**config.mk**
```make
export PLATFORM = ihp-sg13g2
export DESIGN_NAME = hazard_unit_fwd_flat
export DESIGN_NICKNAME = d
export VERILOG_FILES = /design/src/rtl/hazard_unit_fwd_pkg.sv /design/src/rtl/hazard_unit_fwd_if.sv /design/src/rtl/hazard_unit_fwd_fwd_match.sv /design/src/rtl/hazard_unit_fwd.sv /design/src/flat_wrapper.sv
export SDC_FILE = /design/constraint.sdc
export NUM_CORES = 1
export LEC_CHECK = 0
export BUFFER_PORTS_ARGS = -buffer_cell sg13g2_buf_2
export CAP_MARGIN = 20
export CORE_AREA = 18 18 81 84
export CTS_BUF_LIST = sg13g2_buf_2 sg13g2_buf_4 sg13g2_buf_8
export CTS_CLUSTER_SIZE = 6
export DETAILED_ROUTE_END_ITERATION = 10
export DIE_AREA = 0 0 99 102
export GPL_TIMING_DRIVEN = 0
export MAX_ROUTING_LAYER = Metal4
export PLACE_DENSITY = 0.8
export SYNTH_ARGS = -nofsm -noshare
export SYNTH_HDL_FRONTEND = slang
export SYNTH_SLANG_ARGS = --single-unit
```
**constraint.sdc**
```tcl
create_clock -name clk -period 1.2 [get_ports clk]
set_input_delay 0.24 -clock clk [delete_from_list [all_inputs] [get_ports clk]]
set_output_delay 0.24 -clock clk [all_outputs]
set_load 0.02 [all_outputs]
```
**src/rtl/hazard_unit_fwd_pkg.sv**
```systemverilog
// Shared types for the hazard/forwarding unit: FSM states, forwarding selects and a
// saturating-increment helper for the optional stall counters.
package hazard_unit_fwd_pkg;

  typedef enum logic [1:0] {
    RUN       = 2'b00,
    LU_BUBBLE = 2'b01,
    DMEM_WAIT = 2'b10,
    ERR       = 2'b11
  } hazard_state_t;

  // FWD_MA: EX/MA ALU result, FWD_WB: MA/WB result, FWD_WBD: WB write data.
  typedef enum logic [1:0] {
    FWD_RF  = 2'b00,
    FWD_MA  = 2'b01,
    FWD_WB  = 2'b10,
    FWD_WBD = 2'b11
  } fwd_sel_t;

  function automatic logic [31:0] sat_inc(input logic [31:0] value, input logic inc);
    return (inc && !(&value)) ? value + 32'd1 : value;
  endfunction

endpackage

```
**src/rtl/hazard_unit_fwd_if.sv**
```systemverilog
// Pipeline-side signal bundle of the hazard unit. With HAZARD_PERF_CNT_EN defined the
// bundle also carries the three stall-cycle counters.
interface hazard_unit_fwd_if #(
  parameter int unsigned REG_ADDR = 5,
  parameter int unsigned NUM_SRC  = 2
);
  logic                        i_instr_ready;
  logic                        i_data_ready;
  logic                        i_ma_mem_req;
  logic [NUM_SRC*REG_ADDR-1:0] i_id_src;
  logic [NUM_SRC-1:0]          i_id_src_used;
  logic [REG_ADDR-1:0]         i_ex_reg_dest;
  logic                        i_ex_reg_wr;
  logic                        i_ex_mem_rd;
  logic [REG_ADDR-1:0]         i_ma_reg_dest;
  logic                        i_ma_reg_wr;
  logic [REG_ADDR-1:0]         i_wb_reg_dest;
  logic                        i_wb_reg_wr;
  logic                        i_flush;
  logic                        o_if_clk_en;
  logic                        o_id_clk_en;
  logic                        o_ex_clk_en;
  logic                        o_ma_clk_en;
  logic [2*NUM_SRC-1:0]        o_fwd_sel;
  logic                        o_mem_timeout;
`ifdef HAZARD_PERF_CNT_EN
  logic [31:0]                 o_lu_stalls;
  logic [31:0]                 o_dmem_stalls;
  logic [31:0]                 o_imem_stalls;
`endif

  modport master (
    output i_instr_ready, i_data_ready, i_ma_mem_req, i_id_src, i_id_src_used,
    output i_ex_reg_dest, i_ex_reg_wr, i_ex_mem_rd, i_ma_reg_dest, i_ma_reg_wr,
    output i_wb_reg_dest, i_wb_reg_wr, i_flush,
    input  o_if_clk_en, o_id_clk_en, o_ex_clk_en, o_ma_clk_en, o_fwd_sel, o_mem_timeout
`ifdef HAZARD_PERF_CNT_EN
    , input o_lu_stalls, o_dmem_stalls, o_imem_stalls
`endif
  );

  modport slave (
    input  i_instr_ready, i_data_ready, i_ma_mem_req, i_id_src, i_id_src_used,
    input  i_ex_reg_dest, i_ex_reg_wr, i_ex_mem_rd, i_ma_reg_dest, i_ma_reg_wr,
    input  i_wb_reg_dest, i_wb_reg_wr, i_flush,
    output o_if_clk_en, o_id_clk_en, o_ex_clk_en, o_ma_clk_en, o_fwd_sel, o_mem_timeout
`ifdef HAZARD_PERF_CNT_EN
    , output o_lu_stalls, o_dmem_stalls, o_imem_stalls
`endif
  );

endinterface

```
**src/rtl/hazard_unit_fwd_fwd_match.sv**
```systemverilog
// Per-source comparator: picks the nearest producer for one ID source operand and flags
// a load-use dependency on the instruction currently in EX.
module hazard_unit_fwd_fwd_match
  import hazard_unit_fwd_pkg::*;
#(
  parameter int unsigned REG_ADDR = 5
) (
  input  logic [REG_ADDR-1:0] src_i,
  input  logic                used_i,
  input  logic [REG_ADDR-1:0] ex_dest_i,
  input  logic                ex_wr_i,
  input  logic                ex_mem_rd_i,
  input  logic [REG_ADDR-1:0] ma_dest_i,
  input  logic                ma_wr_i,
  input  logic [REG_ADDR-1:0] wb_dest_i,
  input  logic                wb_wr_i,
  output fwd_sel_t            sel_o,
  output logic                load_use_o
);

  logic live, hit_ex, hit_ma, hit_wb;

  always_comb begin
    // x0 is hardwired to zero, so it never has a producer.
    live       = used_i && (src_i != '0);
    hit_ex     = live && ex_wr_i && (ex_dest_i == src_i);
    hit_ma     = live && ma_wr_i && (ma_dest_i == src_i);
    hit_wb     = live && wb_wr_i && (wb_dest_i == src_i);
    load_use_o = hit_ex && ex_mem_rd_i;
    sel_o      = FWD_RF;
    if (hit_ex && !ex_mem_rd_i) begin
      sel_o = FWD_MA;
    end else if (hit_ma) begin
      sel_o = FWD_WB;
    end else if (hit_wb) begin
      sel_o = FWD_WBD;
    end
  end

endmodule

```
**src/rtl/hazard_unit_fwd.sv**
```systemverilog
// Hazard unit: stage clock enables, load-use bubble, data-memory wait/timeout FSM and
// registered forwarding selects. HAZARD_PERF_CNT_EN adds saturating stall-cycle counters.
module hazard_unit_fwd
  import hazard_unit_fwd_pkg::*;
#(
  parameter int unsigned REG_ADDR    = 5,
  parameter int unsigned NUM_SRC     = 2,
  parameter int unsigned MEM_TIMEOUT = 16
) (
  input logic               clk,
  input logic               rst_n,
  hazard_unit_fwd_if.slave  bus
);

  localparam int unsigned TO_CNT_W = (MEM_TIMEOUT > 0) ? $clog2(MEM_TIMEOUT + 1) : 1;

  hazard_state_t        state_q, state_d;
  logic [TO_CNT_W-1:0]  cnt_q, cnt_d, cnt_base;
  logic [2*NUM_SRC-1:0] fwd_q, fwd_comb;
  logic [NUM_SRC-1:0]   lu_hit;
  logic [3:0]           en;  // {if, id, ex, ma}
  logic                 dmem_wait, load_use, lu_stall, dmem_stall, imem_stall;

  for (genvar k = 0; k < NUM_SRC; k++) begin : g_src
    fwd_sel_t sel;
    hazard_unit_fwd_fwd_match #(
      .REG_ADDR(REG_ADDR)
    ) u_match (
      .src_i      (bus.i_id_src[k*REG_ADDR +: REG_ADDR]),
      .used_i     (bus.i_id_src_used[k]),
      .ex_dest_i  (bus.i_ex_reg_dest),
      .ex_wr_i    (bus.i_ex_reg_wr),
      .ex_mem_rd_i(bus.i_ex_mem_rd),
      .ma_dest_i  (bus.i_ma_reg_dest),
      .ma_wr_i    (bus.i_ma_reg_wr),
      .wb_dest_i  (bus.i_wb_reg_dest),
      .wb_wr_i    (bus.i_wb_reg_wr),
      .sel_o      (sel),
      .load_use_o (lu_hit[k])
    );
    assign fwd_comb[2*k +: 2] = sel;
  end

  always_comb begin
    state_d    = state_q;
    cnt_d      = '0;
    en         = 4'b1111;
    lu_stall   = 1'b0;
    dmem_stall = 1'b0;
    imem_stall = 1'b0;
    dmem_wait  = bus.i_ma_mem_req && !bus.i_data_ready;
    // The bubble cycle must not re-detect the same dependency.
    load_use   = (|lu_hit) && (state_q != LU_BUBBLE);
    cnt_base   = (state_q == DMEM_WAIT) ? cnt_q : '0;
    if (state_q == ERR) begin
      en = 4'b0000;
    end else if (dmem_wait) begin
      en         = 4'b0000;
      dmem_stall = 1'b1;
      state_d    = DMEM_WAIT;
      if (MEM_TIMEOUT > 0) begin
        cnt_d = cnt_base + TO_CNT_W'(1);
        if (cnt_d == TO_CNT_W'(MEM_TIMEOUT)) begin
          state_d = ERR;
        end
      end
    end else if (bus.i_flush) begin
      state_d = RUN;
    end else if (load_use) begin
      en       = 4'b0011;
      lu_stall = 1'b1;
      state_d  = LU_BUBBLE;
    end else begin
      state_d = RUN;
      if (!bus.i_instr_ready) begin
        en         = 4'b0011;
        imem_stall = 1'b1;
      end
    end
  end

  always_ff @(posedge clk or negedge rst_n) begin
    if (!rst_n) begin
      state_q <= RUN;
      cnt_q   <= '0;
      fwd_q   <= '0;
    end else begin
      state_q <= state_d;
      cnt_q   <= cnt_d;
      // A bubble or a flushed slot entering EX carries no operands.
      if (en[1]) begin
        fwd_q <= (bus.i_flush || lu_stall) ? '0 : fwd_comb;
      end
    end
  end

  assign bus.o_if_clk_en   = en[3];
  assign bus.o_id_clk_en   = en[2];
  assign bus.o_ex_clk_en   = en[1];
  assign bus.o_ma_clk_en   = en[0];
  assign bus.o_fwd_sel     = fwd_q;
  assign bus.o_mem_timeout = (state_q == ERR);

`ifdef HAZARD_PERF_CNT_EN
  logic [31:0] lu_cnt_q, dmem_cnt_q, imem_cnt_q;

  always_ff @(posedge clk or negedge rst_n) begin
    if (!rst_n) begin
      lu_cnt_q   <= '0;
      dmem_cnt_q <= '0;
      imem_cnt_q <= '0;
    end else begin
      lu_cnt_q   <= sat_inc(lu_cnt_q, lu_stall);
      dmem_cnt_q <= sat_inc(dmem_cnt_q, dmem_stall);
      imem_cnt_q <= sat_inc(imem_cnt_q, imem_stall);
    end
  end

  assign bus.o_lu_stalls   = lu_cnt_q;
  assign bus.o_dmem_stalls = dmem_cnt_q;
  assign bus.o_imem_stalls = imem_cnt_q;
`else
  logic unused_stall;
  assign unused_stall = dmem_stall ^ imem_stall;
`endif

endmodule
```
**src/flat_wrapper.sv**
```systemverilog
// flat-port wrapper written by rule: the top's interface ports become plain ports
module hazard_unit_fwd_flat import hazard_unit_fwd_pkg::*;
#(
  parameter int unsigned REG_ADDR    = 5,
  parameter int unsigned NUM_SRC     = 2,
  parameter int unsigned MEM_TIMEOUT = 16
)
  (clk, rst_n, bus_i_instr_ready, bus_i_data_ready, bus_i_ma_mem_req, bus_i_id_src, bus_i_id_src_used, bus_i_ex_reg_dest, bus_i_ex_reg_wr, bus_i_ex_mem_rd, bus_i_ma_reg_dest, bus_i_ma_reg_wr, bus_i_wb_reg_dest, bus_i_wb_reg_wr, bus_i_flush, bus_o_if_clk_en, bus_o_id_clk_en, bus_o_ex_clk_en, bus_o_ma_clk_en, bus_o_fwd_sel, bus_o_mem_timeout);
  hazard_unit_fwd_if #(.REG_ADDR(REG_ADDR), .NUM_SRC(NUM_SRC)) bus_i ();
  input logic clk;
  input logic rst_n;
  input wire logic [$bits(bus_i.i_instr_ready)-1:0] bus_i_instr_ready;
  input wire logic [$bits(bus_i.i_data_ready)-1:0] bus_i_data_ready;
  input wire logic [$bits(bus_i.i_ma_mem_req)-1:0] bus_i_ma_mem_req;
  input wire logic [$bits(bus_i.i_id_src)-1:0] bus_i_id_src;
  input wire logic [$bits(bus_i.i_id_src_used)-1:0] bus_i_id_src_used;
  input wire logic [$bits(bus_i.i_ex_reg_dest)-1:0] bus_i_ex_reg_dest;
  input wire logic [$bits(bus_i.i_ex_reg_wr)-1:0] bus_i_ex_reg_wr;
  input wire logic [$bits(bus_i.i_ex_mem_rd)-1:0] bus_i_ex_mem_rd;
  input wire logic [$bits(bus_i.i_ma_reg_dest)-1:0] bus_i_ma_reg_dest;
  input wire logic [$bits(bus_i.i_ma_reg_wr)-1:0] bus_i_ma_reg_wr;
  input wire logic [$bits(bus_i.i_wb_reg_dest)-1:0] bus_i_wb_reg_dest;
  input wire logic [$bits(bus_i.i_wb_reg_wr)-1:0] bus_i_wb_reg_wr;
  input wire logic [$bits(bus_i.i_flush)-1:0] bus_i_flush;
  output wire logic [$bits(bus_i.o_if_clk_en)-1:0] bus_o_if_clk_en;
  output wire logic [$bits(bus_i.o_id_clk_en)-1:0] bus_o_id_clk_en;
  output wire logic [$bits(bus_i.o_ex_clk_en)-1:0] bus_o_ex_clk_en;
  output wire logic [$bits(bus_i.o_ma_clk_en)-1:0] bus_o_ma_clk_en;
  output wire logic [$bits(bus_i.o_fwd_sel)-1:0] bus_o_fwd_sel;
  output wire logic [$bits(bus_i.o_mem_timeout)-1:0] bus_o_mem_timeout;
  assign bus_i.i_instr_ready = bus_i_instr_ready;
  assign bus_i.i_data_ready = bus_i_data_ready;
  assign bus_i.i_ma_mem_req = bus_i_ma_mem_req;
  assign bus_i.i_id_src = bus_i_id_src;
  assign bus_i.i_id_src_used = bus_i_id_src_used;
  assign bus_i.i_ex_reg_dest = bus_i_ex_reg_dest;
  assign bus_i.i_ex_reg_wr = bus_i_ex_reg_wr;
  assign bus_i.i_ex_mem_rd = bus_i_ex_mem_rd;
  assign bus_i.i_ma_reg_dest = bus_i_ma_reg_dest;
  assign bus_i.i_ma_reg_wr = bus_i_ma_reg_wr;
  assign bus_i.i_wb_reg_dest = bus_i_wb_reg_dest;
  assign bus_i.i_wb_reg_wr = bus_i_wb_reg_wr;
  assign bus_i.i_flush = bus_i_flush;
  assign bus_o_if_clk_en = bus_i.o_if_clk_en;
  assign bus_o_id_clk_en = bus_i.o_id_clk_en;
  assign bus_o_ex_clk_en = bus_i.o_ex_clk_en;
  assign bus_o_ma_clk_en = bus_i.o_ma_clk_en;
  assign bus_o_fwd_sel = bus_i.o_fwd_sel;
  assign bus_o_mem_timeout = bus_i.o_mem_timeout;
  hazard_unit_fwd #(.REG_ADDR(REG_ADDR), .NUM_SRC(NUM_SRC), .MEM_TIMEOUT(MEM_TIMEOUT)) u_core (.clk(clk), .rst_n(rst_n), .bus(bus_i));
endmodule
```
# After elaboration in Yosys (flattened, before gate mapping)
# Cells that the tools add are included.
# totals
ff_bits	11
input_bits	37
output_inout_bits	9
elab_cells	63
# classes
add_sub_neg	1
n_eq_ne	10
mux	23
reduce_logical	26
# op_table
op	n
5-bit equality test	6
4-bit two-way mux	6
1-bit logical AND	20
2-bit two-way mux	8
5-bit two-way mux	3
5-bit nonzero test	2
1-bit two-way mux	6
5-bit by 1-bit adder with 5-bit output (second input constant)	1
5-bit equality test (second input constant)	1
2-bit equality test (second input constant)	2
1-bit logical NOT	2
2-bit by 1-bit != test with 1-bit output (second input constant)	1
2-bit OR reduction	1
1-bit logical OR	1

# Logic depth before layout (Yosys ltp)
# Gate-level depths: netlist of the first run.
# logic_depth
word_depth	13
mapped_depth	6
ltp_nobuf	5

# Cells and area by module
# Synthesis of the first run repeated with hierarchy kept, for this count alone.
# unflattened
hier_cells	121
hier_area_um2	1816.1
# modules_own_cells
module	instances	cells_per_inst	area_per_inst_um2	seq_area_each_um2
hazard_unit_fwd	1	55	967.1	538.9
hazard_unit_fwd_fwd_match	2	33	424.5	0.0

# Least setup slack after synthesis of the first run
# No wires, ideal clock.
# synth_timing
kind	input port to output port
start	in bus_i_id_src[2]
end	out bus_o_if_clk_en
arrival_time_ps	1100
required_ps	960
setup_slack_ps	-140
path_stages	6
n_path_buf	1
path_cell_list	nor4_2 a221oi_1 a22oi_1 o21ai_1 a21oi_1 buf_1
# synth_between
elab_chain_len	11
word_cells_on_any_way	12
classes_between	eq/ne: 1; mux: 4; reduce/logical: 7
# synth_rtl
item	line_no	text
from (decl)	flat_wrapper.sv:15	input wire logic [$bits(bus_i.i_id_src)-1:0] bus_i_id_src;
5-bit nonzero test	hazard_unit_fwd_fwd_match.sv:25	live = used_i && (src_i != '0);
1-bit logical AND	hazard_unit_fwd_fwd_match.sv:25	
1-bit logical AND	hazard_unit_fwd_fwd_match.sv:26	hit_ex = live && ex_wr_i && (ex_dest_i == src_i);
1-bit logical AND *	hazard_unit_fwd_fwd_match.sv:26	
1-bit logical AND *	hazard_unit_fwd_fwd_match.sv:29	load_use_o = hit_ex && ex_mem_rd_i;
2-bit OR reduction *	hazard_unit_fwd.sv:53	load_use = (|lu_hit) && (state_q != LU_BUBBLE);
1-bit logical AND *	hazard_unit_fwd.sv:53	
4-bit two-way mux *	hazard_unit_fwd.sv:69	end else if (load_use) begin
4-bit two-way mux *	hazard_unit_fwd.sv:67	end else if (bus.i_flush) begin
4-bit two-way mux *	hazard_unit_fwd.sv:57	end else if (dmem_wait) begin
4-bit two-way mux *	hazard_unit_fwd.sv:55	if (state_q == ERR) begin
to (decl)	flat_wrapper.sv:25	output wire logic [$bits(bus_i.o_if_clk_en)-1:0] bus_o_if_clk_en;
# Mark *: on every way between the ends. The rest lies on a longest branch, timed or not.

# Worst setup path in the final report of the first run
# layout_timing
start	in bus_i_id_src[5]
end	out bus_o_if_clk_en
# The elaborated chain is that of the path after synthesis.

==> results of run 1 <==
cells in the mapped netlist (2+ instances only):
cell and instances:
inv_1 8, nand3_1 4, dfrbpq_1 11, xor2_1 27
a21oi_1 3, nand4_1 3, xnor2_1 5, buf_1 3
nor4_2 4, o21ai_1 10, nand2_1 9, and4_1 4
a221oi_1 2, and2_1 4, nor2_1 5, nor4_1 5
a22oi_1 3, or2_1 3
registers in the layout (all words and copies together), names as in the netlist:
register and count:
u_core.cnt_q 5, u_core.bus.o_fwd_sel 4, u_core.state_q 2
worst max-delay path by stage:
| stage | start | end | slack, ns |
|---|---|---|---|
| final | bus_i_id_src[5] | bus_o_if_clk_en | -0.17 |
| after global routing | bus_i_id_src[5] | bus_o_if_clk_en | -0.25 |
| after CTS | bus_i_ex_reg_dest[0] | bus_o_if_clk_en | -0.14 |
| after detailed placement | bus_i_id_src[5] | bus_o_if_clk_en | -0.27 |
| after global placement | bus_i_id_src[5] | bus_o_if_clk_en | -0.25 |
| after floorplan | bus_i_id_src[5] | bus_o_if_clk_en | -0.05 |
cell families (layout without fill, tap and decap cells):
kind of cell,count (synthesis),after routing
compound gates,18,18
xor+xnor,32,32
buf+inv,11,77
flops,11,11
simple gates,44,44
power breakdown:
part / switching, mW / internal, mW
sequential: 0.00351 / 0.498
clock: 0.0741 / 0.0524
combinational: 0.0983 / 0.120
routing by layer:
layer   vias to the layer above  share of wire [%]  routed length [um]  track usage [%]
Metal5                        -                  0                   0                -
Metal1                      544                  -                   -                -
Metal2                      465                 53                2393            17.49
Metal3                       45                 42                1914            9.253
Metal4                        0                5.2                 238           0.8933
through the flow:
step | setup TNS, ns | total power, mW | setup WS, ns
global route | -0.5919 | 0.8820 | -0.2517
floorplan | -0.05309 | 0.5911 | -0.05309
CTS | -0.3954 | 0.8459 | -0.1368
global placement | -0.8365 | 0.6731 | -0.2528
finish | -0.2937 | 0.8466 | -0.1736
detailed placement | -0.9676 | 0.6812 | -0.2714
worst max-delay path: cells and delay by family:
family / cells / cell delay [ns]
AOI/OAI and AO/OA: 4 / 0.57
and+or+nand+nor: 1 / 0.10
buffers and inverters: 3 / 0.23
timing repair:
action | 4_1_cts | 5_1_grt
pin swaps | 11 | 9
endpoints found under the setup margin | 3 | 7
setup buffers | 19 | 13
gates resized for setup | 15 | 7
cell type report:
class | instances | area, um2
Timing Repair Buffer | 62 | 718.5
Buffer | 3 | 30.84
Clock inverter | 1 | 5.443
Inverter | 8 | 43.55
Fill cell | 219 | 1526
Sequential cell | 11 | 542.5
Clock buffer | 3 | 27.22
Multi-Input combinational cell | 94 | 1116
==> flow_metrics.tcl, run 1 <==
set metrics [dict create \
    rows 17 \
    grt_overflow_total 0 \
    cp_max_fo 4 \
    finalMaxSlewViolations 0 \
    cts-root-buf "buf_2" \
    r2r-end "u_core.bus.o_fwd_sel[2]" \
    ant_nets 0 \
    final_util_pct 61.95 \
    drt-wirelength-per-cell_um 24.98 \
    finalNetCount 220 \
    ys_ff_latch 11 \
    synth_top_cells_by_area "dfrbpq_1, xor2_1, o21ai_1, nor4_2, xnor2_1" \
    diodes 0 \
    rrSetupSlack_ns 0.26 \
    synth_comb_area_leader "simple AND/OR/NAND/NOR gates" \
    relSlewSlack_pct 91.00 \
    dieArea_mm2 0.01010 \
    yosysTopAreaCellShare_pct 31.46 \
    ios 46 \
    whs_ns 0.2724 \
    slowest_stage "a221oi_1" \
    yosysTopAreaCell "dfrbpq_1" \
    clk_latency_ns 0.16 \
    cts.sinks 11 \
    antenna_found_initial 0 \
    vdd_drop_max_mv 1.573 \
    syn_inst 116 \
    critPathMaxStageDelay_ns 0.20 \
    period_share_pct 114.5 \
    layout_commonest_cell "buf_2" \
    setup_slack_ns -0.1736 \
    die_w_um 99 \
    worstSetupPathType "primary input to output pin" \
    core_mm2 0.004010 \
    taps 0 \
    drtIter0Drc 94 \
    fp.dieH_um 102 \
    final_cell_area_mm2 0.002484 \
    muxShareOfSynthArea_pct 0 \
    setup_viol 2 \
    via_count 1054 \
    hold_viol 0 \
    yosys.area_share.simple_pct 27.12 \
    synth_warnings 1 \
    power.density_mw_per_mm2 340.8 \
    hold_class "primary input to asynchronous set/reset pin" \
    layout_common_cells "buf_2, xor2_1, buf_1, o21ai_1" \
    synth_ff_type "dfrbpq_1" \
    htree_num_levels 1 \
    synth_area_per_cell_um2 14.77 \
    routed_via_density 5.791 \
    synth.distinct_cells 21 \
    dpl.hpwl_mm 3.652 \
    grt_start_max_net_pins 9 \
    gp_congestion 0.7505 \
    placed_cell_area_mm2 0.002136 \
    start_util_pct 42.71 \
    timing.final.crit_period_ns 1.374 \
    required_ns 0.96 \
    drc 0 \
    wirelength_mm 4.547 \
    clk_pin_slew_ns 0.06 \
    numCtsBuffers 3 \
    clockBufferDepth 2 \
    synth_xor_area_share_pct 27.12 \
    drv_fanout 0 \
    reg2reg_from "u_core.state_q[1]" \
    start_kind "primary input" \
    area_delta_synth_final_pct 45.02 \
    final_cells 182 \
    violations "setup timing" \
    grt_pass1_wl_mm 7.430 \
    ff2ff_path_depth 7 \
    drive_above_1_share_pct 33.52 \
    endpoint_kind "output pin" \
    outcome "finished, violations left" \
    netlist_area_mm2 0.001713 \
    port_buffers 45 \
    grt_pass1_vias 1159 \
    cts_tree "built" \
    ctsHoldBuffers 0 \
    drt_pass1_iterations 4 \
    ys_seq_area_share_pct 31.46 \
    worstMarginPinSlew_ns 0.2257 \
    mappedNetlistNets 153 \
    rsz0062_at_grt "true" \
    fmax_mhz 728.0 \
    synth_compound_area_share_pct 10.48 \
    cp_cell_sequence "buf_16, or2_1, a221oi_1, a22oi_1, o21ai_1, a21oi_2, buf_2, buf_8" \
    p_leak_nw 111.0 \
    clock_skew_ns 0.003505 \
    dp.cells 162 \
    crit_arrival_ns 1.13 \
    grt_usage_pct 9.215 \
    maxCapViolCount 0 \
]
(Power assumes the default switching activity.)
==> run 2: changes to the inputs <==
--- a/config.mk
+++ b/config.mk
@@ -5,7 +5,7 @@
 export SDC_FILE = /design/constraint.sdc
 export NUM_CORES = 1
 export LEC_CHECK = 0
-export BUFFER_PORTS_ARGS = -buffer_cell sg13g2_buf_2
+export BUFFER_PORTS_ARGS = -buffer_cell sg13g2_buf_1
 export CAP_MARGIN = 20
 export CORE_AREA = 18 18 81 84
 export CTS_BUF_LIST = sg13g2_buf_2 sg13g2_buf_4 sg13g2_buf_8
==> run 2 against run 1 <==
  * The flow still finishes with violations (setup timing)
  * Cell count is the same
  * Sequential power is essentially flat
  * Critical path depth is the same
  * Critical endpoint unchanged
  * Largest power group unchanged
==> flow_metrics.tcl, run 2 (synthesized netlist as in run 1, its figures left out) <==
set metrics [dict create \
    cts-root-buf "buf_2" \
    dieArea_mm2 0.01010 \
    drive_above_1_share_pct 16.48 \
    gp_congestion 0.7526 \
    start_util_pct 42.71 \
    fill_cells 212 \
    p_leak_nw 115.5 \
    clock_skew_ns 0.007808 \
    cp_max_fo 3 \
    finalNetCount 220 \
    cts_tree "built" \
    taps 0 \
    outcome "finished, violations left" \
    dp_slack_ns -0.3602 \
    cp_cell_sequence "buf_16, or2_1, a221oi_1, a22oi_1, o21ai_1, a21oi_2, buf_2, buf_8" \
    ctsHoldBuffers 0 \
    setup_slack_ns -0.1370 \
    ios 46 \
    layout_common_cells "buf_1, xor2_1, o21ai_1" \
    placed_cell_area_mm2 0.002054 \
    worstMarginPinSlew_ns 0.2382 \
    relSlewSlack_pct 90.50 \
    crit_family "compound AO/OA/AOI/OAI gates" \
    min_to "u_core.cnt_q[0]" \
    rows 17 \
    grtUsagemetal4_pct 0.6582 \
    drt-wirelength-per-cell_um 24.84 \
    wirelength_mm 4.521 \
    port_buffers 45 \
    period_share_pct 111.4 \
    cp_num_buf_inv 3 \
    fmax_mhz 747.9 \
    finalMaxSlewViolations 0 \
    grt_usage_pct 8.913 \
    drt_pass1_iterations 4 \
    vdd_drop_max_mv 0.9048 \
    r2r-end "u_core.bus.o_fwd_sel[2]" \
    core_mm2 0.004010 \
    final_cells 182 \
    area_delta_synth_final_pct 42.48 \
    die_w_um 99 \
    grt_overflow_total 0 \
    hold_class "primary input to register" \
    rrSetupSlack_ns 0.23 \
    maxCapViolCount 0 \
    largest_reg_flops 5 \
    holdPathStages 3 \
    dpl.hpwl_mm 3.586 \
    setup_viol 2 \
    totalPowerFinal_uw 839.2 \
    violations "setup timing" \
    crit_arrival_ns 1.10 \
    metal2_usage_pct 16.83 \
    setup-tns-final_ns -0.2728 \
    largest-register "u_core.cnt_q" \
    reg2reg_from "u_core.state_q[0]" \
    ant_nets 0 \
    clockBufferDepth 2 \
    diodes 0 \
    grt_pass1_vias 1132 \
    clk_latency_ns 0.16 \
    drtIter0Drc 67 \
    endpoint_kind "output pin" \
    slowest_stage "a221oi_1" \
    globalRoutemetal3Util_pct 9.179 \
    start_kind "primary input" \
    final_cell_area_mm2 0.002440 \
    fp.dieH_um 102 \
    rsz0062_at_grt "true" \
    htree_num_levels 1 \
    drc 0 \
    worstSetupPathType "primary input to output pin" \
    layout_commonest_cell "buf_1" \
    hold_viol 0 \
    grt_pass1_wl_mm 7.142 \
    drv_fanout 0 \
    busiest_layer "Metal2" \
    clk_pin_slew_ns 0.07 \
    required_ns 0.96 \
    timing.final.crit_period_ns 1.337 \
    cts.sinks 11 \
    ff2ff_path_depth 5 \
    path_depth 8 \
    dp.cells 162 \
    numCtsBuffers 3 \
    grt_start_max_net_pins 9 \
    routed_via_density 5.835 \
    antenna_found_initial 0 \
    via_count 1062 \
    power.density_mw_per_mm2 343.9 \
    min-delay-start "bus_i_data_ready" \
    critPathMaxStageDelay_ns 0.18 \
]
==> run 2: changes by cell type in the layout (fill, tap and decap cells not counted) <==
cell,change
buf_16,-1
buf_8,+3
buf_4,+1
or2_2,+1
buf_2,-34
and2_1,+1
buf_1,+31
or2_1,-1
and2_2,-1
==> run 2: routing by layer <==
layer   vias up  routed length [um]
Metal1      547                   -
Metal2      478                2377
Metal3       37                1874
Metal4        0                 270
Metal5        -                   0
==> run 2: final cells by class <==
| type | instances | area (um2) | area share (%) |
|---|---|---|---|
| sequential | 11 | 542.5 | 22.23 |
| clock buffer | 3 | 27.22 | 1.115 |
| buffer | 2 | 16.33 | 0.6691 |
| timing repair buffer | 63 | 689.5 | 28.25 |
| inverter | 8 | 43.55 | 1.784 |
| clock inverter | 1 | 5.443 | 0.2230 |
| multi-input combinational | 94 | 1116 | 45.73 |
==> run 2: worst max-delay path by stage <==
stage | from | endpoint | slack, ns
after floorplan | bus_i_id_src[5] | bus_o_if_clk_en | -0.05
final | bus_i_ex_reg_dest[0] | bus_o_if_clk_en | -0.14
after detailed placement | bus_i_id_src[8] | bus_o_if_clk_en | -0.36
after global routing | bus_i_ex_reg_dest[0] | bus_o_id_clk_en | -0.23
after CTS | bus_i_ex_reg_dest[0] | bus_o_if_clk_en | -0.14
after global placement | bus_i_id_src[8] | bus_o_if_clk_en | -0.30
==> run 2: per-stage QoR <==
stage / utilization (%) / hold slack (ns)
CTS: 61.76 / 0.2770
global placement: 51.04 / 0.2709
floorplan: - / 0.3093
global route: 60.86 / 0.2677
detailed placement: 51.22 / 0.2781
finish: 60.86 / 0.2774
==> run 2: report_power, final <==
part | switching (mW) | internal (mW)
clock network | 0.0729 | 0.0524
registers | 0.00336 | 0.498
logic | 0.0989 | 0.114
==> run 2: worst reg2reg max path, stage by stage, from the launching register on <==
cell	delay [ns]
dfrbpq_2	0.20
and2_1	0.09
or2_2	0.19
nor2_1	0.08
o21ai_1	0.14
o21ai_1	0.13
==> run 2: what timing repair did <==
action / in CTS / in global routing
resized for setup: 33 / 6
setup buffers: 30 / 4
pin swaps: 15 / 3
setup endpoints to repair: 7 / 7
==> run 3: changes to the inputs <==
--- a/config.mk
+++ b/config.mk
@@ -14,7 +14,7 @@
 export DIE_AREA = 0 0 99 102
 export GPL_TIMING_DRIVEN = 0
 export MAX_ROUTING_LAYER = Metal4
-export PLACE_DENSITY = 0.8
+export PLACE_DENSITY = 0.83
 export SYNTH_ARGS = -nofsm -noshare
 export SYNTH_HDL_FRONTEND = slang
 export SYNTH_SLANG_ARGS = --single-unit
==> constraint.sdc (replaced) <==
create_clock -name clk -period 1.1 [get_ports clk]
set_input_delay 0.22 -clock clk [delete_from_list [all_inputs] [get_ports clk]]
set_output_delay 0.22 -clock clk [all_outputs]
set_load 0.02 [all_outputs]
==> run 3 against run 2 <==
  * The flow still finishes with violations (setup timing)
  * Non-clock buffer count rose by 11
  * Wire length is 6.9% higher
  * Sequential cell count is the same
  * Clock power is 11% higher
  * Clock skew decreased by 0.0033 ns
  * Cell area grew 5.4%
  * Critical endpoint unchanged
  * Largest cell class unchanged
  * Largest power group unchanged
  * Highest routed layer unchanged
==> flow_metrics.tcl, run 3 (synthesized netlist as in run 1, its figures left out) <==
set metrics [dict create \
    p_leak_nw 108.7 \
    grtUsagemetal4_pct 0.1881 \
    outcome "finished, violations left" \
    largest_reg_flops 5 \
    busiest_layer "Metal2" \
    cp_max_fo 3 \
    whs_ns 0.2591 \
    required_ns 0.88 \
    fp.dieH_um 102 \
    antenna_found_initial 0 \
    r2r-end "u_core.bus.o_fwd_sel[1]" \
    dpl.hpwl_mm 3.534 \
    layout_commonest_cell "buf_1" \
    htree_num_levels 1 \
    numCtsBuffers 3 \
    finalNetCount 231 \
    largest-register "u_core.cnt_q" \
    via_count 1140 \
    grt_pass1_wl_mm 7.214 \
    relSlewSlack_pct 91.30 \
    cp_cell_sequence "buf_16, or2_1, a221oi_1, a22oi_1, o21ai_1, a21oi_2, buf_2, buf_8" \
    start_util_pct 42.71 \
    drv_fanout 0 \
    globalRoutemetal3Util_pct 8.956 \
    port_buffers 45 \
    power.density_mw_per_mm2 362.7 \
    rsz0062_at_grt "true" \
    cts.sinks 11 \
    endpoint_kind "output pin" \
    rows 17 \
    min-delay-start "bus_i_data_ready" \
    clockBufferDepth 2 \
    dieArea_mm2 0.01010 \
    multi_input_area_mm2 0.001123 \
    ant_nets 0 \
    metal2_usage_pct 18.43 \
    min_to "u_core.cnt_q[0]" \
    grt_overflow_total 0 \
    clk_latency_ns 0.17 \
    grt_usage_pct 9.172 \
    worstSetupPathType "primary input to output pin" \
    totalPowerFinal_uw 933.2 \
    drive_above_1_share_pct 17.10 \
    register_area_um2 542.5 \
    violations "setup timing" \
    drc 0 \
    ios 46 \
    grt_pass1_vias 1076 \
    layout_common_cells "buf_1, xor2_1, buf_2, o21ai_1" \
    holdPathStages 3 \
    setup_viol 6 \
    vdd_drop_max_mv 2.688 \
    clock_skew_ns 0.004475 \
    critPathMaxStageDelay_ns 0.20 \
    fmax_mhz 750.8 \
    hold_viol 0 \
    diodes 0 \
    crit_arrival_ns 1.11 \
    routed_via_density 5.907 \
    die_w_um 99 \
    worstMarginPinSlew_ns 0.2182 \
    period_share_pct 121.1 \
    fill_cells 205 \
    drt-wirelength-per-cell_um 25.05 \
    ff2ff_path_depth 7 \
    wirelength_mm 4.834 \
    setup_slack_ns -0.2320 \
    clk_pin_slew_ns 0.07 \
    gp_congestion 0.7394 \
    timing.final.crit_period_ns 1.332 \
    taps 0 \
    drt_pass1_iterations 4 \
    hold_class "primary input to register" \
    drtIter0Drc 68 \
    rrSetupSlack_ns 0.12 \
    finalMaxSlewViolations 0 \
    cts_tree "built" \
    ctsHoldBuffers 0 \
    slowest_stage "a221oi_1" \
    maxCapViolCount 0 \
    reg2reg_from "u_core.state_q[0]" \
    core_mm2 0.004010 \
    start_kind "primary input" \
    cts-root-buf "buf_2" \
    area_delta_synth_final_pct 50.21 \
    grt_start_max_net_pins 9 \
]
[run 3: area by class of cell]
cell class              instances  area share [%]
clock buffers                   3           1.058
repair buffers                 74           31.66
plain buffers                   2          0.6347
flip-flops and latches         11           21.09
inverters                       8           1.693
clock inverters                 1          0.2116
multi-input cells              94           43.65
[run 3: metrics by stage]
step                TNS (ns)  area, um2  std cells  worst slack [ns]  util, %
floorplan            -0.1131       1720        116           -0.1131        -
global placement      -1.615       2047        161           -0.3585    51.04
detailed placement    -1.841       2054        162           -0.3934    51.22
CTS                  -0.6464       2400        182           -0.1974    59.86
global route          -1.113       2573        193           -0.2995    64.16
finish               -0.7081       2573        193           -0.2320    64.16
[run 3: worst max-delay path: cells and delay by family]
| kind | cells | cell delay (ns) |
|---|---|---|
| AND/OR/NAND/NOR | 1 | 0.10 |
| buffers and inverters | 3 | 0.23 |
| AO/OA/AOI/OAI | 4 | 0.57 |
[run 3: worst max path at each step]
stage / startpoint / end / slack (ns) / cells after the start
global route: bus_i_id_src[5] / bus_o_if_clk_en / -0.30 / 8
detailed placement: bus_i_id_src[5] / bus_o_if_clk_en / -0.39 / 8
floorplan: bus_i_id_src[5] / bus_o_if_clk_en / -0.11 / 6
global placement: bus_i_id_src[5] / bus_o_if_clk_en / -0.36 / 8
CTS: bus_i_ex_reg_dest[0] / bus_o_if_clk_en / -0.20 / 8
finish: bus_i_ex_reg_dest[0] / bus_o_if_clk_en / -0.23 / 8
[run 3: power by group]
group	switching, mW	internal (mW)
registers	0.00361	0.543
clock network	0.0818	0.0572
logic	0.112	0.135
total	0.197	0.736
[run 3: per-layer routing]
layer | up-vias | wire, um
Metal5 | - | 0
Metal4 | 0 | 383
Metal3 | 61 | 1968
Metal2 | 507 | 2482
Metal1 | 572 | -
[run 3: repair_timing]
item,CTS,global route
resized for setup,34,13
pin swaps,20,18
setup buffers,20,47
setup endpoints to repair,8,9
